--- src/rtl/i2s_sample_tx_pkg.sv ---
// Shared audio definitions for the I2S sample transmitter.
// Includes the sample type, the channel codes and the frame-word packing.
package i2s_sample_tx_pkg;

    localparam int SAMPLE_W     = 12;
    localparam int MAX_SAMPLE_W = 32;
    localparam int MAX_FRAME_W  = 128;

    typedef logic signed [SAMPLE_W-1:0] sample_t;

    localparam logic CH_LEFT  = 1'b0;
    localparam logic CH_RIGHT = 1'b1;

    // Frame position p lives at bit (2*slot-1-p), so the word shifts out MSB first.
    function automatic logic [MAX_FRAME_W-1:0] build_frame(
        input logic [MAX_SAMPLE_W-1:0] sample,
        input int                      width,
        input int                      slot
    );
        logic [MAX_FRAME_W-1:0] frame;
        logic [6:0]             left_idx;
        logic [6:0]             right_idx;
        logic [4:0]             src_idx;
        frame = '0;
        for (int i = 0; i < MAX_SAMPLE_W; i++) begin
            left_idx  = 7'(2 * slot - 2 - i);
            right_idx = 7'(slot - 2 - i);
            src_idx   = 5'(width - 1 - i);
            if (i < width) begin
                frame[left_idx]  = sample[src_idx];
                frame[right_idx] = sample[src_idx];
            end else begin
                frame = frame;
            end
        end
        return frame;
    endfunction

endpackage

--- src/rtl/i2s_clk_gen.sv ---
// I2S bit-clock generator: divides clk_i down to SCLK.
// Flags, one cycle ahead of time, the cycle in which SCLK will toggle.
module i2s_clk_gen #(
    parameter int sclk_div_p = 2
) (
    input  logic clk_i,
    input  logic reset_i,
    output logic sclk_o,
    output logic rise_pulse_o,
    output logic fall_pulse_o
);

    localparam int CNT_W = (sclk_div_p > 1) ? $clog2(sclk_div_p) : 1;
    localparam logic [CNT_W-1:0] CNT_LAST = CNT_W'(sclk_div_p - 1);

    logic [CNT_W-1:0] r_cnt;
    logic             r_sclk;
    logic             w_tc;

    assign w_tc         = (r_cnt == CNT_LAST);
    assign rise_pulse_o = w_tc && !r_sclk;
    assign fall_pulse_o = w_tc && r_sclk;
    assign sclk_o       = r_sclk;

    // Half-period counter; SCLK toggles on the terminal count.
    always_ff @(posedge clk_i) begin
        if (reset_i) begin
            r_cnt  <= '0;
            r_sclk <= 1'b0;
        end else if (w_tc) begin
            r_cnt  <= '0;
            r_sclk <= ~r_sclk;
        end else begin
            r_cnt  <= r_cnt + CNT_W'(1);
            r_sclk <= r_sclk;
        end
    end

endmodule

--- src/rtl/i2s_sample_tx.sv ---
// Mono-to-stereo I2S transmitter: accepts one sample per frame over ready/valid.
// The accepted sample is sent MSB first on both slots with the one-bit I2S delay.
module i2s_sample_tx
    import i2s_sample_tx_pkg::*;
#(
    parameter int width_p      = 12,
    parameter int slot_width_p = 16,
    parameter int sclk_div_p   = 2
) (
    input  logic                      clk_i,
    input  logic                      reset_i,
    input  logic signed [width_p-1:0] data_i,
    input  logic                      valid_i,
    output logic                      ready_o,
    output logic                      sclk_o,
    output logic                      lrclk_o,
    output logic                      sdata_o,
    output logic                      underrun_o
);

    localparam int FRAME_W = 2 * slot_width_p;
    localparam int BIT_W   = $clog2(FRAME_W);
    localparam logic [BIT_W-1:0] BIT_LAST  = BIT_W'(FRAME_W - 1);
    localparam logic [BIT_W-1:0] BIT_RIGHT = BIT_W'(slot_width_p);

    generate
        if (slot_width_p <= width_p) begin : g_bad_slot
            $error("slot_width_p must be greater than width_p");
        end
        if (sclk_div_p < 1) begin : g_bad_div
            $error("sclk_div_p must be at least 1");
        end
        if ((width_p > MAX_SAMPLE_W) || (FRAME_W > MAX_FRAME_W)) begin : g_too_wide
            $error("sample or frame wider than the packing helper supports");
        end
    endgenerate

    logic                      w_rise_unused;
    logic                      w_fall;
    logic                      w_frame_start;
    logic                      w_xfer;
    logic [BIT_W-1:0]          w_bit_next;
    logic signed [width_p-1:0] w_src;
    logic [FRAME_W-1:0]        w_frame;

    logic signed [width_p-1:0] r_hold;
    logic                      r_hold_full;
    logic signed [width_p-1:0] r_last;
    logic [BIT_W-1:0]          r_bit;
    logic [FRAME_W-1:0]        r_shift;
    logic                      r_sdata;
    logic                      r_lrclk;
    logic                      r_underrun;

    i2s_clk_gen #(
        .sclk_div_p(sclk_div_p)
    ) u_clk_gen (
        .clk_i       (clk_i),
        .reset_i     (reset_i),
        .sclk_o      (sclk_o),
        .rise_pulse_o(w_rise_unused),
        .fall_pulse_o(w_fall)
    );

    // ready_o depends only on registered state and reset, never on valid_i.
    assign ready_o       = !reset_i && !r_hold_full;
    assign w_xfer        = valid_i && ready_o;
    assign w_frame_start = w_fall && (r_bit == BIT_LAST);
    assign w_bit_next    = (r_bit == BIT_LAST) ? '0 : r_bit + BIT_W'(1);
    assign w_frame       = FRAME_W'(build_frame(MAX_SAMPLE_W'($unsigned(w_src)), width_p, slot_width_p));

    assign lrclk_o    = r_lrclk;
    assign sdata_o    = r_sdata;
    assign underrun_o = r_underrun;

    // Sample chosen for a new frame: held sample, else same-cycle bypass, else repeat.
    always_comb begin
        w_src = r_last;
        if (r_hold_full) begin
            w_src = r_hold;
        end else if (valid_i) begin
            w_src = data_i;
        end else begin
            w_src = r_last;
        end
    end

    // One-entry holding register, last-sample memory and underrun flag.
    always_ff @(posedge clk_i) begin
        if (reset_i) begin
            r_hold      <= '0;
            r_hold_full <= 1'b0;
            r_last      <= '0;
            r_underrun  <= 1'b0;
        end else if (w_frame_start) begin
            r_last      <= w_src;
            r_hold_full <= 1'b0;
            r_underrun  <= !r_hold_full && !valid_i;
        end else if (w_xfer) begin
            r_hold      <= data_i;
            r_hold_full <= 1'b1;
            r_underrun  <= 1'b0;
        end else begin
            r_underrun  <= 1'b0;
        end
    end

    // Frame serialiser, advanced on each SCLK falling edge.
    always_ff @(posedge clk_i) begin
        if (reset_i) begin
            r_bit   <= BIT_LAST;
            r_shift <= '0;
            r_sdata <= 1'b0;
            r_lrclk <= CH_LEFT;
        end else if (w_fall) begin
            r_bit   <= w_bit_next;
            r_lrclk <= (w_bit_next >= BIT_RIGHT) ? CH_RIGHT : CH_LEFT;
            if (w_frame_start) begin
                r_shift <= {w_frame[FRAME_W-2:0], 1'b0};
                r_sdata <= w_frame[FRAME_W-1];
            end else begin
                r_shift <= {r_shift[FRAME_W-2:0], 1'b0};
                r_sdata <= r_shift[FRAME_W-1];
            end
        end else begin
            r_bit   <= r_bit;
            r_shift <= r_shift;
            r_sdata <= r_sdata;
            r_lrclk <= r_lrclk;
        end
    end

endmodule

--- config.mk ---
export PLATFORM = ihp-sg13g2
export DESIGN_NAME = i2s_sample_tx
export DESIGN_NICKNAME = d
export VERILOG_FILES = /design/src/rtl/i2s_sample_tx_pkg.sv /design/src/rtl/i2s_clk_gen.sv /design/src/rtl/i2s_sample_tx.sv
export SDC_FILE = /design/constraint.sdc
export NUM_CORES = 1
export LEC_CHECK = 0
export BUFFER_PORTS_ARGS = -buffer_cell sg13g2_buf_2
export CAP_MARGIN = 20
export CORE_AREA = 20 20 140 143
export DETAILED_ROUTE_END_ITERATION = 7
export DIE_AREA = 0 0 160 163
export PLACE_DENSITY = 0.55
export SLEW_MARGIN = 0
export SYNTH_ARGS = -nofsm -noshare
export SYNTH_HDL_FRONTEND = slang
export SYNTH_SLANG_ARGS = --single-unit
export TNS_END_PERCENT = 30
--- constraint.sdc ---
create_clock -name clk_i -period 1.2 [get_ports clk_i]
set_input_delay 0.12 -clock clk_i [delete_from_list [all_inputs] [get_ports clk_i]]
set_output_delay 0.12 -clock clk_i [all_outputs]
set_load 0.05 [all_outputs]
# After elaboration in Yosys (flattened, before gate mapping)
# Cells that the tools add are included.
# word_totals
register_bits,67
latch_bits,0
ram_bits,0
rom_bits,0
wordCells,34
mem_count,0
# op_classes
addsub,2
multipliers,0
div_mod_pow,0
magnitude_cmp,1
n_eq_ne,1
shift,0
mux,6
n_bitwise,2
n_reduce_logical,12
# ops
cell,n
2-to-1 mux 32 bit,1
2-to-1 mux 12 bit,2
OR reduction 2 bit,3
adder 5 x 1 -> 5 bit (second input constant),1
equality test 5 bit (second input constant),1
>= comparator 5 bit (second input constant),1
logical AND 1 bit,5
2-to-1 mux 5 bit,1
logical NOT 1 bit,3
2-to-1 mux 1 bit,2
NOT 1 bit,2
AND reduction 2 bit,1
adder 1 bit (second input constant),1

# Depth between registers and ports, before layout
# Gate-level depths: netlist of run 1.
# depth
word_depth,4
depth_mapped,7

# By module
# Synthesis of run 1 repeated with hierarchy kept, for this count alone.
# hier_totals
cells_unflattened,304
area_unflattened_um2,5563.7
# by_module_without_submodules
module,instances,cells_per_inst,area_per_inst_um2,seq_area_each_um2
i2s_sample_tx,1,296,5411.3,2988.3
i2s_clk_gen,1,8,152.4,98.0

# Worst setup path before layout of run 1
# No wires, ideal clock.
# synth_path
kind,register to register
startpoint,register r_hold_full
endpoint,register r_hold[10]
setup_time_ps,122
arrival_ps,1158
path_slack_ps,-80
stages_incl_launch_ff,6
n_path_buf,2
cell_sequence,dfrbpq_1 buf_1 nor2_1 and3_2 buf_8 mux2_1
# synth_between
elab_chain_len,4
# synth_rtl
item,line_no,rtl
start: declaration,i2s_sample_tx.sv:47,logic r_hold_full;
start signal: assignment,i2s_sample_tx.sv:92,r_hold_full <= 1'b0;
start signal: assignment,i2s_sample_tx.sv:97,r_hold_full <= 1'b0;
start signal: assignment,i2s_sample_tx.sv:101,r_hold_full <= 1'b1;
logical NOT 1 bit,i2s_sample_tx.sv:66,assign ready_o = !reset_i && !r_hold_full;
logical AND 1 bit,i2s_sample_tx.sv:66,
net ready_o,i2s_sample_tx.sv:14,"output logic ready_o,"
logical AND 1 bit,i2s_sample_tx.sv:67,assign w_xfer = valid_i && ready_o;
AND reduction 2 bit (no source line),n/a,
end signal: assignment,i2s_sample_tx.sv:100,r_hold <= data_i;
end: declaration,i2s_sample_tx.sv:46,logic signed [width_p-1:0] r_hold;
# The timed path passes the listed nets, and every way through them passes these cells.
# A chain may end at the register's enable or synchronous reset.

# Worst setup path in the final report of run 1
# layout_path
startpoint,register r_bit[1]
endpoint,register r_shift[12]
# layout_between
elab_chain_len,3
# layout_rtl
item,line_no,rtl
start: declaration,i2s_sample_tx.sv:49,logic [BIT_W-1:0] r_bit;
start signal: assignment,i2s_sample_tx.sv:116,r_bit <= w_bit_next;
start signal: assignment,i2s_sample_tx.sv:126,r_bit <= r_bit;
equality test 5 bit,i2s_sample_tx.sv:68,assign w_frame_start = w_fall && (r_bit == BIT_LAST);
logical AND 1 bit,i2s_sample_tx.sv:68,
2-to-1 mux 32 bit,i2s_sample_tx.sv:118,if (w_frame_start) begin
end signal: assignment,i2s_sample_tx.sv:119,"r_shift <= {w_frame[FRAME_W-2:0], 1'b0};"
end signal: assignment,i2s_sample_tx.sv:122,"r_shift <= {r_shift[FRAME_W-2:0], 1'b0};"
end signal: assignment,i2s_sample_tx.sv:127,r_shift <= r_shift;
end: declaration,i2s_sample_tx.sv:50,logic [FRAME_W-1:0] r_shift;
# Every way passes these cells.

==> impl_results.md, run 1 <==
- Synthesized flop and latch total: 63
- Leakage power: 475 nW
- DIE HEIGHT: 163 um
- CP Class: reg2reg
- Core area: 14000 um^2
- Power Density: 731 nW/um^2
- Clock tree buffer depth: 2
- Mapped cell area: 5660 um^2
- First-pass GRT wire length: about 16000 um
- Tot GR Track Use: approximately 5.5%
- Reg clk slew, reported paths: about 0.030 ns
- Vias in the first global route: 2644
- Slew HR: 92.2%
- Worst skew pair latency: 0.34 ns
- Setup TNS: 0 ns
- Failing checks: max-fanout violations
- DRC Markers: 0
- Initial core utilization: 40.4%
- Slowest stage delay, CP: 0.22 ns
- CTS Buf Count: 17
- Worst r2r src: r_bit[1]$_SDFFE_PP1P_
- Total grt overflow: 0
- Seq/Total Area, Yosys: between 50 and 60%
- Well Taps: 0
- Area Growth Syn to Fin: 25.3%
- Final setup viols: 0
- Htree depth: 4
- Max-capacitance violation count: 0
- Aggregate routed wire length: 9990 um
- Crit start category: register
- Final net count: roughly 460
- Worst slew pin tran: 0.196 ns
- WL/cell: 22.4 um
- Crit path required time: about 1.4 ns
- Hold Path Depth: 2
- Hold EP: sdata_o$_SDFFE_PP0P_
- Min-delay src: sdata_o$_SDFFE_PP0P_
- CTS tree: built
- Layout cell share with drive strength beyond 1: 12.8%
- Iteration-0 DRC count of the detailed router: around 110
- Synth top area share: 54.5%
- Post-synthesis cell type count: 28
- Pin count of the biggest net entering global routing: 17
- Max-fanout violation count: 1
- Row count: 31
- Synth area leader: dfrbpq_1
- Final core utilization: 50.6%
- Setup slack after layout: 0.106 ns
- Maximum VDD drop: roughly 7.7 mV
- Final hold slack: 0.292 ns
- Unrepaired setup endpoints after global routing: false
- Mean Syn Cell Area: 17.9 um^2
- Die ar.: 26100 um^2
- Hold Vio Cnt, Final: 0
- CP Data Arrival Time: between 1 and 1.5 ns
- Final Slew Violations: 0
- CTS root buffer: buf_4
- Crit-path cells: and4_2, buf_4, nand2_2, buf_2, a22oi_1, a21oi_1
- Tcrit/Tclk final: 91.2%
- Kind of end point of the critical path: register
- Status: finished with violations
- WP buf/inv: 2
- Slowest cell on the critical path: and4_2
- Tot Pwr: 0.00518 W
- Total number of vias: about 2500
- ANT nets after route: 0
- Fin Clk Skew: 0.00703 ns
- CP top delay family: simple AND/OR/NAND/NOR gates
- Reg-to-Reg End: r_shift[12]$_SDFFE_PP0P_
- DP Worst Slack: -0.0184 ns
- Fmax: 0.914 GHz
- CP Max Fanout: 8
- Die X: 160 um
- Gate count of the mapped netlist: between 300 and 400
- Area contributors post-synth: dfrbpq_1 (55%), mux2_1 (7.7%), a21oi_1 (6.4%)
- Warnings, synthesis: 1
- First-pass iteration count of the detailed router: 4
- # diodes: 0
- Post-CTS setup buffer count: 0
- Routability Congestion: around 0.47
- R2R setup slack: 0.11 ns
- Final HPWL DP: 7570 um
- R2R depth: 6
- IO Pins: 20
- Routed vias/inst: around 5.7
- Clock sink total: 63
- Number of I/O port buffers: 19
- Initial antenna violation count: 0
- Hold WC Path Type: reg2reg
- Post-route minimum period: 1.09 ns
cells in the mapped netlist, drive strengths merged:
cell,count
and4,1
a21o,3
buf,29
nor4,1
mux2,24
a21oi,40
or2,11
tiehi,1
nand2,22
nand4,1
nor2,5
o21ai,29
dfrbpq,63
nor2b,12
inv,1
a221oi,1
and3,13
nand2b,13
a22oi,22
and2,1
xnor2,3
nand3,18
xor2,1
nand3b,1
metrics by stage:
stage	cells	cell area (um^2)
2_1_floorplan	378	6110
3_3_place_gp	413	6440
3_5_place_dp	413	6440
4_1_cts	445	7070
5_1_grt	445	7090
6_report	445	7090
flip-flops by register name, summed over array words and instances (netlist names):
register	count
r_last	12
r_bit	5
u_clk_gen.sclk_o	1
sdata_o	1
u_clk_gen.r_cnt	1
r_hold_full	1
lrclk_o	1
underrun_o	1
r_shift	28
r_hold	12
final cells by class:
class,instances,area (um^2)
Timing Repair Buffer,78,813
Clock inverter,1,5.44
Multi-Input combinational cell,222,2330
Fill cell,787,6920
Inverter,1,5.44
Sequential cell,63,3090
Tie cell,63,457
Clock buffer,17,392
how the worst max path moves through the flow:
| stage | startpoint | end | cells past startpoint | slack, ns |
|---|---|---|---|---|
| finish | r_bit[1]$_SDFFE_PP1P_ | r_shift[12]$_SDFFE_PP0P_ | 6 | 0.11 |
| CTS | u_clk_gen.r_cnt$_SDFF_PP0_ | r_shift[5]$_SDFFE_PP0P_ | 6 | 0.02 |
| global route | u_clk_gen.r_cnt$_SDFF_PP0_ | r_shift[14]$_SDFFE_PP0P_ | 6 | 0.007 |
| detailed placement | r_bit[1]$_SDFFE_PP1P_ | r_shift[6]$_SDFFE_PP0P_ | 6 | -0.02 |
| global placement | u_clk_gen.r_cnt$_SDFF_PP0_ | r_shift[22]$_SDFFE_PP0P_ | 6 | 0.04 |
| floorplan | u_clk_gen.sclk_o$_SDFFE_PP0P_ | r_hold[10]$_SDFFE_PP0P_ | 6 | 0.02 |
tightest hold or removal path, delay by kind of cell, from the launching register on:
kind / cells / cell delay [ns]
flops: 1 / 0.17
compound gates: 1 / 0.05
simple gates: 1 / 0.03
layout by cell type (no fill, tap or decap):
| cell type | synthesis | final |
|---|---|---|
| dfrbpq_1 | 63 | 63 |
| tiehi | 1 | 63 |
| a21oi_1 | 40 | 40 |
| buf_2 | 5 | 31 |
| o21ai_1 | 29 | 29 |
| buf_1 | 23 | 28 |
| mux2_1 | 24 | 24 |
| a22oi_1 | 22 | 22 |
| nand2_1 | 21 | 21 |
| buf_8 | 1 | 19 |
| nand3_1 | 18 | 18 |
| dlygate4sd3_1 | 0 | 14 |
| nand2b_1 | 13 | 13 |
| and3_1 | 12 | 12 |
| nor2b_1 | 12 | 12 |
| or2_1 | 11 | 11 |
| nor2_1 | 5 | 4 |
| a21o_1 | 3 | 3 |
| xnor2_1 | 3 | 3 |
| buf_4 | 0 | 3 |
| inv_1 | 1 | 2 |
| nor2_2 | 0 | 1 |
| and2_1 | 1 | 1 |
| and4_2 | 0 | 1 |
| nand2_2 | 1 | 1 |
| a221oi_1 | 1 | 1 |
| nand3b_1 | 1 | 1 |
| nand4_1 | 1 | 1 |
| xor2_1 | 1 | 1 |
| and3_2 | 1 | 1 |
| nor4_1 | 1 | 1 |
logic make-up after synthesis:
logic type	synth area share, %
compound gates	16.2
xor+xnor	1.03
buf+inv	4.26
flops	54.5
mux	7.70
other cells	0.128
simple gates	16.1
per-layer routing:
metal   vias to the layer above  global-route usage [%]  wire [um]
Metal1                     1368                       -          -
Metal2                     1120                    14.2       5650
Metal3                       28                    8.60       4230
Metal4                        0                       0        105
Metal5                        -                       0          0
power by group:
part,switching [W],total (W),internal [W]
registers,0.0000399,0.00300,0.00296
clock network,0.000591,0.00160,0.00101
logic,0.000314,0.000588,0.000274
timing repair:
| action | CTS | global route |
|---|---|---|
| setup endpoints to repair | 11 | 31 |
| hold buffers | 14 | 0 |
| resized for setup | 1 | 9 |
| endpoints found under the hold margin | 14 | 0 |
No activity file was read; power rests on OpenSTA's default activity.
==> inputs of run 2 (changes only) <==
CORE_AREA = 18 18 138 141   (was 20 20 140 143)
CTS_BUF_LIST = sg13g2_buf_8   (was not set)
DIE_AREA = 0 0 156 159   (was 0 0 160 163)
SETUP_SLACK_MARGIN = 0.05   (was not set)
==> impl_results.md, run 2 (synthesis results as in run 1) <==
- CP Class: reg2reg (unchanged)
- Hold Vio Cnt, Final: 0 (unchanged)
- Routability Congestion: 0.459 (was 0.474)
- CTS root buffer: buf_8 (was buf_4)
- Tot GR Track Use: 5.82% (was 5.52%)
- Sequential share of power: 56.6% (was 57.8%)
- Final core utilization: 48.2% (was 50.6%)
- Power Density: 760 nW/um^2 (was 731 nW/um^2)
- Min-delay src: valid_i (was sdata_o$_SDFFE_PP0P_)
- First-pass iteration count of the detailed router: 4 (unchanged)
- Final Slew Violations: 0 (unchanged)
- Initial core utilization: 39.1% (was 40.4%)
- Number of I/O port buffers: 19 (unchanged)
- Leakage power: 504 nW (was 475 nW)
- Final net count: 446 (was 461)
- Routed vias/inst: 5.57 (was 5.65)
- Unrepaired setup endpoints after global routing: true (was false)
- WL/cell: 22.3 um (was 22.4 um)
- Clock network fraction of total power: 32.5% (was 30.8%)
- CP Data Arrival Time: 1.25 ns (was 1.30 ns)
- DRC Markers: 0 (unchanged)
- Failing checks: max-fanout violations (unchanged)
- Final HPWL DP: 7480 um (was 7570 um)
- Pin count of the biggest net entering global routing: 17 (unchanged)
- Vias in the first global route: 2536 (was 2644)
- Fin Clk Skew: 0.00480 ns (was 0.00703 ns)
- Die X: 156 um (was 160 um)
- Row count: 32 (was 31)
- Clock sink total: 63 (unchanged)
- Crit start category: register (unchanged)
- Slowest stage delay, CP: 0.20 ns (was 0.22 ns)
- Status: finished with violations (unchanged)
- Total number of vias: 2474 (was 2516)
- Die ar.: 24800 um^2 (was 26100 um^2)
- Clock tree buffer depth: 2 (unchanged)
- Well Taps: 0 (unchanged)
- Total grt overflow: 0 (unchanged)
- Highest-count cells in the layout ignoring fill and taps: tiehi (63), dfrbpq_1 (62), a21oi_1 (39), o21ai_1 (29), buf_2 (29) (was dfrbpq_1 (63), tiehi (63), a21oi_1 (40), buf_2 (31), o21ai_1 (29))
- CP Max Fanout: 4 (was 8)
- Hold WC Path Type: in2reg (was reg2reg)
- Biggest register: r_shift (unchanged)
- # diodes: 0 (unchanged)
- Aggregate routed wire length: 9910 um (was 9990 um)
- Setup TNS: 0 ns (unchanged)
- Crit-path cells: and4_1, nand3_1, and3_2, buf_1, mux2_1 (was and4_2, buf_4, nand2_2, buf_2, a22oi_1, a21oi_1)
- Worst r2r src: r_bit[1]$_SDFFE_PP1P_ (unchanged)
- Crit path required time: 1.31 ns (was 1.41 ns)
- Final setup viols: 0 (unchanged)
- Htree depth: 4 (unchanged)
- IO Pins: 20 (unchanged)
- CTS tree: built (unchanged)
- Number of flip-flops in the largest register: 28 (unchanged)
- Top flop regs: r_shift x28, r_hold x12, r_last x12 (unchanged)
- Setup crit start: r_bit[1]$_SDFFE_PP1P_ (unchanged)
- Hold bufs inserted after CTS: 0 (was 14)
- Net Sw Frac: 19.1% (was 18.2%)
- Placed Cells: 410 (was 413)
- Reg clk slew, reported paths: 0.03 ns (about the same)
- Kind of end point of the critical path: register (unchanged)
- Worst skew pair latency: 0.22 ns (was 0.34 ns)
- First-pass GRT wire length: 16100 um (about the same)
- Max-capacitance violation count: 0 (unchanged)
- Core area: 14500 um^2 (was 14000 um^2)
- Finished Layout Cells: 444 (was 445)
- Slew HR: 93.1% (was 92.2%)
- Fmax: 0.877 GHz (was 0.914 GHz)
- Layout cell share with drive strength beyond 1: 13.5% (was 12.8%)
- Max-fanout violation count: 1 (unchanged)
- Post-route minimum period: 1.14 ns (was 1.09 ns)
- Area Growth Syn to Fin: 23.2% (was 25.3%)
- Most common cell after layout, fill and taps aside: tiehi
- CTS Buf Count: 17 (unchanged)
- DIE HEIGHT: 159 um (was 163 um)
- Combinational Power Share: 10.8% (was 11.3%)
- Slowest cell on the critical path: dfrbpq_1 (was and4_2)
- Worst slew pin tran: 0.174 ns (was 0.196 ns)
- Sw power: 0.00101 W (was 0.000945 W)
- Int Pwr: 0.00428 W (was 0.00423 W)
- Tcrit/Tclk final: 95.0% (was 91.2%)
- Initial antenna violation count: 0 (unchanged)
- Maximum VDD drop: 8.83 mV (was 7.66 mV)
- ANT nets after route: 0 (unchanged)
- Iteration-0 DRC count of the detailed router: 143 (was 105)
-- run 2: repair_timing --
| item | 4_1_cts | 5_1_grt |
|---|---|---|
| gates resized for setup | 1 | 19 |
| setup buffers | 0 | 2 |
| setup endpoints to repair | 3 | 41 |
| pin swaps | 0 | 1 |
-- run 2: metal layers --
metal | vias to the layer above | part of all wire (%) | global-route usage [%] | wire, um
Metal5 | - | 0 | 0 | 0
Metal4 | 0 | 2.3 | 0.0899 | 227
Metal3 | 39 | 42 | 9.34 | 4130
Metal2 | 1083 | 56 | 14.3 | 5550
Metal1 | 1352 | - | - | -
-- run 2: power groups by stage --
stage	clock network (W)	logic (W)	registers, W
2_1_floorplan	0	0.000391	0.00302
3_3_place_gp	0	0.000534	0.00302
3_5_place_dp	0	0.000539	0.00302
4_1_cts	0.00176	0.000542	0.00300
5_1_grt	0.00186	0.000637	0.00301
6_report	0.00172	0.000574	0.00300
-- run 2: through the flow --
stage | hold slack, ns | total power (W) | worst slack (ns) | area [um^2]
6_report | 0.0930 | 0.00529 | 0.0597 | 6970
5_1_grt | 0.0689 | 0.00551 | 0.0178 | 6970
4_1_cts | 0.0777 | 0.00530 | 0.0417 | 6870
3_5_place_dp | 0.284 | 0.00356 | 0.0474 | 6380
3_3_place_gp | 0.279 | 0.00356 | 0.0641 | 6380
2_1_floorplan | 0.249 | 0.00341 | 0.112 | 6110
-- run 2: final cells by class --
cell class / instances / area [um^2]
fill: 852 / 7490
sequential: 63 / 3090
multi-input combinational: 222 / 2330
timing repair buffer: 63 / 604
tie: 63 / 457
clock buffer: 17 / 401
clock inverter: 15 / 81.6
inverter: 1 / 5.44
-- run 2: path summary, 6_finish.rpt --
path | end | slack [ns] | cells after the start
hold reg to reg | r_last[2]$_SDFFE_PP0P_ | 0.29 | 2
hold / removal | underrun_o$_SDFF_PP0_ | 0.09 | 2
setup reg to reg | r_hold[1]$_SDFFE_PP0P_ | 0.06 | 5
setup / recovery | r_hold[1]$_SDFFE_PP0P_ | 0.06 | 5
-- run 2: worst max-delay path, delay by kind of cell, from the launching register on --
| family | cells | cell delay, ns |
|---|---|---|
| buffers and inverters | 1 | 0.12 |
| flip-flops | 1 | 0.20 |
| AND/OR/NAND/NOR | 3 | 0.54 |
| multiplexers | 1 | 0.16 |
==> inputs of run 3 (changes only) <==
BUFFER_PORTS_ARGS = not set   (was -buffer_cell sg13g2_buf_2)
DONT_BUFFER_PORTS = 1   (was not set)
MAX_ROUTING_LAYER = Metal4   (was not set)
PLACE_DENSITY = 0.54   (was 0.55)
==> impl_results.md, run 3 (synthesis results as in run 1) <==
- Status: finished with violations (unchanged)
- Failing checks: max-fanout violations (unchanged)
- Post-CTS setup buffer count: 0 (unchanged)
- Most common cell after layout, fill and taps aside: tiehi (unchanged)
- Vias in the first global route: 2570 (was 2536)
- Number of I/O port buffers: 0 (was 19)
- Power Density: 765 nW/um^2 (was 760 nW/um^2)
- Routability Congestion: 0.556 (was 0.459)
- Max-fanout violation count: 1 (unchanged)
- Crit-path cells: and4_1, buf_4, and3_2, buf_1, nand3_1, a21oi_1 (was and4_1, nand3_1, and3_2, buf_1, mux2_1)
- WL/cell: 23.7 um (was 22.3 um)
- Kind of end point of the critical path: register (unchanged)
- Final net count: 434 (was 446)
- Unrepaired setup endpoints after global routing: true (unchanged)
- Highest-count cells in the layout ignoring fill and taps: tiehi (63), dfrbpq_1 (62), a21oi_1 (40), buf_1 (34), o21ai_1 (29) (was tiehi (63), dfrbpq_1 (62), a21oi_1 (39), o21ai_1 (29), buf_2 (29))
- Routed vias/inst: 5.71 (was 5.57)
- Number of flip-flops in the largest register: 28 (unchanged)
- Maximum VDD drop: 9.87 mV (was 8.83 mV)
- First-pass iteration count of the detailed router: 4 (unchanged)
- Crit path required time: 1.29 ns (was 1.31 ns)
- Setup TNS: 0 ns (unchanged)
- Top flop regs: r_shift x28, r_hold x12, r_last x12 (unchanged)
- Slowest cell on the critical path: dfrbpq_1 (unchanged)
- Row count: 32 (unchanged)
- Total grt overflow: 0 (unchanged)
- IO Pins: 20 (unchanged)
- Sw power: 0.000977 W (was 0.00101 W)
- Htree depth: 4 (unchanged)
- Worst r2r src: r_bit[3]$_SDFFE_PP1P_ (was r_bit[1]$_SDFFE_PP1P_)
- Min-delay src: data_i[1] (was valid_i)
- ANT nets after route: 0 (unchanged)
- Fill count: 883 (was 852)
- Slowest stage delay, CP: 0.19 ns (was 0.20 ns)
- CP Class: reg2reg (unchanged)
- Biggest register: r_shift (unchanged)
- Area Growth Syn to Fin: 21.2% (was 23.2%)
- Post-route minimum period: 1.10 ns (was 1.14 ns)
- CTS tree: built (unchanged)
- Sequential share of power: 57.2% (was 56.6%)
- Fin Clk Skew: 0.00441 ns (was 0.00480 ns)
- Total number of vias: 2467 (was 2474)
- First-pass GRT wire length: 16500 um (was 16100 um)
- Setup slack after layout: 0.102 ns (was 0.0597 ns)
- Worst skew pair latency: 0.23 ns (was 0.22 ns)
- Die X: 156 um (unchanged)
- Initial antenna violation count: 0 (unchanged)
- Slew HR: 89.7% (was 93.1%)
- Die ar.: 24800 um^2 (unchanged)
- Int Pwr: 0.00427 W (was 0.00428 W)
- CTS root buffer: buf_8 (unchanged)
- Clock network fraction of total power: 32.5% (about the same)
- Initial core utilization: 39.1% (unchanged)
- Reg clk slew, reported paths: 0.03 ns (about the same)
- Layout cell share with drive strength beyond 1: 7.64% (was 13.5%)
- DRC Markers: 0 (unchanged)
- Final HPWL DP: 7270 um (was 7480 um)
- Aggregate routed wire length: 10200 um (was 9910 um)
- Hold WC Path Type: in2reg (unchanged)
- Worst slew pin tran: 0.259 ns (was 0.174 ns)
- Net Sw Frac: 18.6% (was 19.1%)
- # diodes: 0 (unchanged)
- Max-capacitance violation count: 0 (unchanged)
- Final setup viols: 0 (unchanged)
- Core area: 14500 um^2 (unchanged)
- DP Worst Slack: 0.0667 ns (was 0.0474 ns)
- Leakage power: 502 nW (was 504 nW)
- Combinational Power Share: 10.3% (was 10.8%)
- CP Data Arrival Time: 1.19 ns (was 1.25 ns)
- CTS Buf Count: 17 (unchanged)
- Setup crit start: r_bit[3]$_SDFFE_PP1P_ (was r_bit[1]$_SDFFE_PP1P_)
- Clock sink total: 63 (unchanged)
- Well Taps: 0 (unchanged)
- Hold Vio Cnt, Final: 0 (unchanged)
- Clock tree buffer depth: 2 (unchanged)
- CP Max Fanout: 7 (was 4)
- Tcrit/Tclk final: 91.5% (was 95.0%)
- Iteration-0 DRC count of the detailed router: 116 (was 143)
- DIE HEIGHT: 159 um (unchanged)
- Crit start category: register (unchanged)
- Final Slew Violations: 0 (unchanged)
- Fmax: 0.911 GHz (was 0.877 GHz)
- Tot GR Track Use: 8.31% (was 5.82%)
- Pin count of the biggest net entering global routing: 20 (was 17)
==> run 3: routing by layer <==
metal,global-route usage [%],up-vias,wire length [um]
Metal5,-,-,0
Metal4,0,0,204
Metal3,9.66,25,4400
Metal2,14.9,1111,5620
Metal1,-,1331,-
==> run 3: metrics by stage <==
stage          power [W]  hold WS (ns)  area (um^2)  instances  utilization, %
3_3_place_gp     0.00352         0.192         6210        391            43.0
5_1_grt          0.00546       0.00117         6860        432            47.4
2_1_floorplan    0.00341         0.249         6110        378               -
4_1_cts          0.00525      0.000141         6750        426            46.7
3_5_place_dp     0.00352         0.191         6210        391            43.0
6_report         0.00524        0.0242         6860        432            47.4
==> run 3: repair_timing <==
action / CTS / global route
hold buffers: 3 / 3
hold endpoints to repair: 19 / 3
resized for setup: 1 / 9
pin swaps: 0 / 1
endpoints found under the setup margin: 2 / 35
==> run 3: worst paths after layout <==
path	to	slack, ns	depth (start not counted)
worst min-delay path	r_hold[1]$_SDFFE_PP0P_	0.02	1
worst max-delay path	r_last[8]$_SDFFE_PP0P_	0.10	6
worst min register to register	u_clk_gen.r_cnt$_SDFF_PP0_	0.29	1
worst max register to register	r_last[8]$_SDFFE_PP0P_	0.10	6
==> run 3: power groups by stage <==
stage	Sequential (W)	Clock (W)	Combinational [W]
floorplan	0.00302	0	0.000391
global placement	0.00303	0	0.000491
detailed placement	0.00303	0	0.000494
CTS	0.00300	0.00174	0.000514
global route	0.00301	0.00185	0.000603
finish	0.00300	0.00170	0.000538
==> run 3: final cells by class <==
type	count	area, um^2	area share (%)
multi-input combinational	222	2330	34.0
timing repair buffer	51	495	7.22
inverter	1	5.44	0.0794
sequential	63	3090	45.0
clock buffer	17	401	5.85
clock inverter	15	81.6	1.19
tie	63	457	6.67
==> run 3: worst max-delay path, delay by kind of cell (launching register included) <==
kind                   cells  cell delay (ns)
buffers and inverters      2             0.24
AND/OR/NAND/NOR            3             0.44
flip-flops                 1             0.19
AO/OA/AOI/OAI              1             0.09
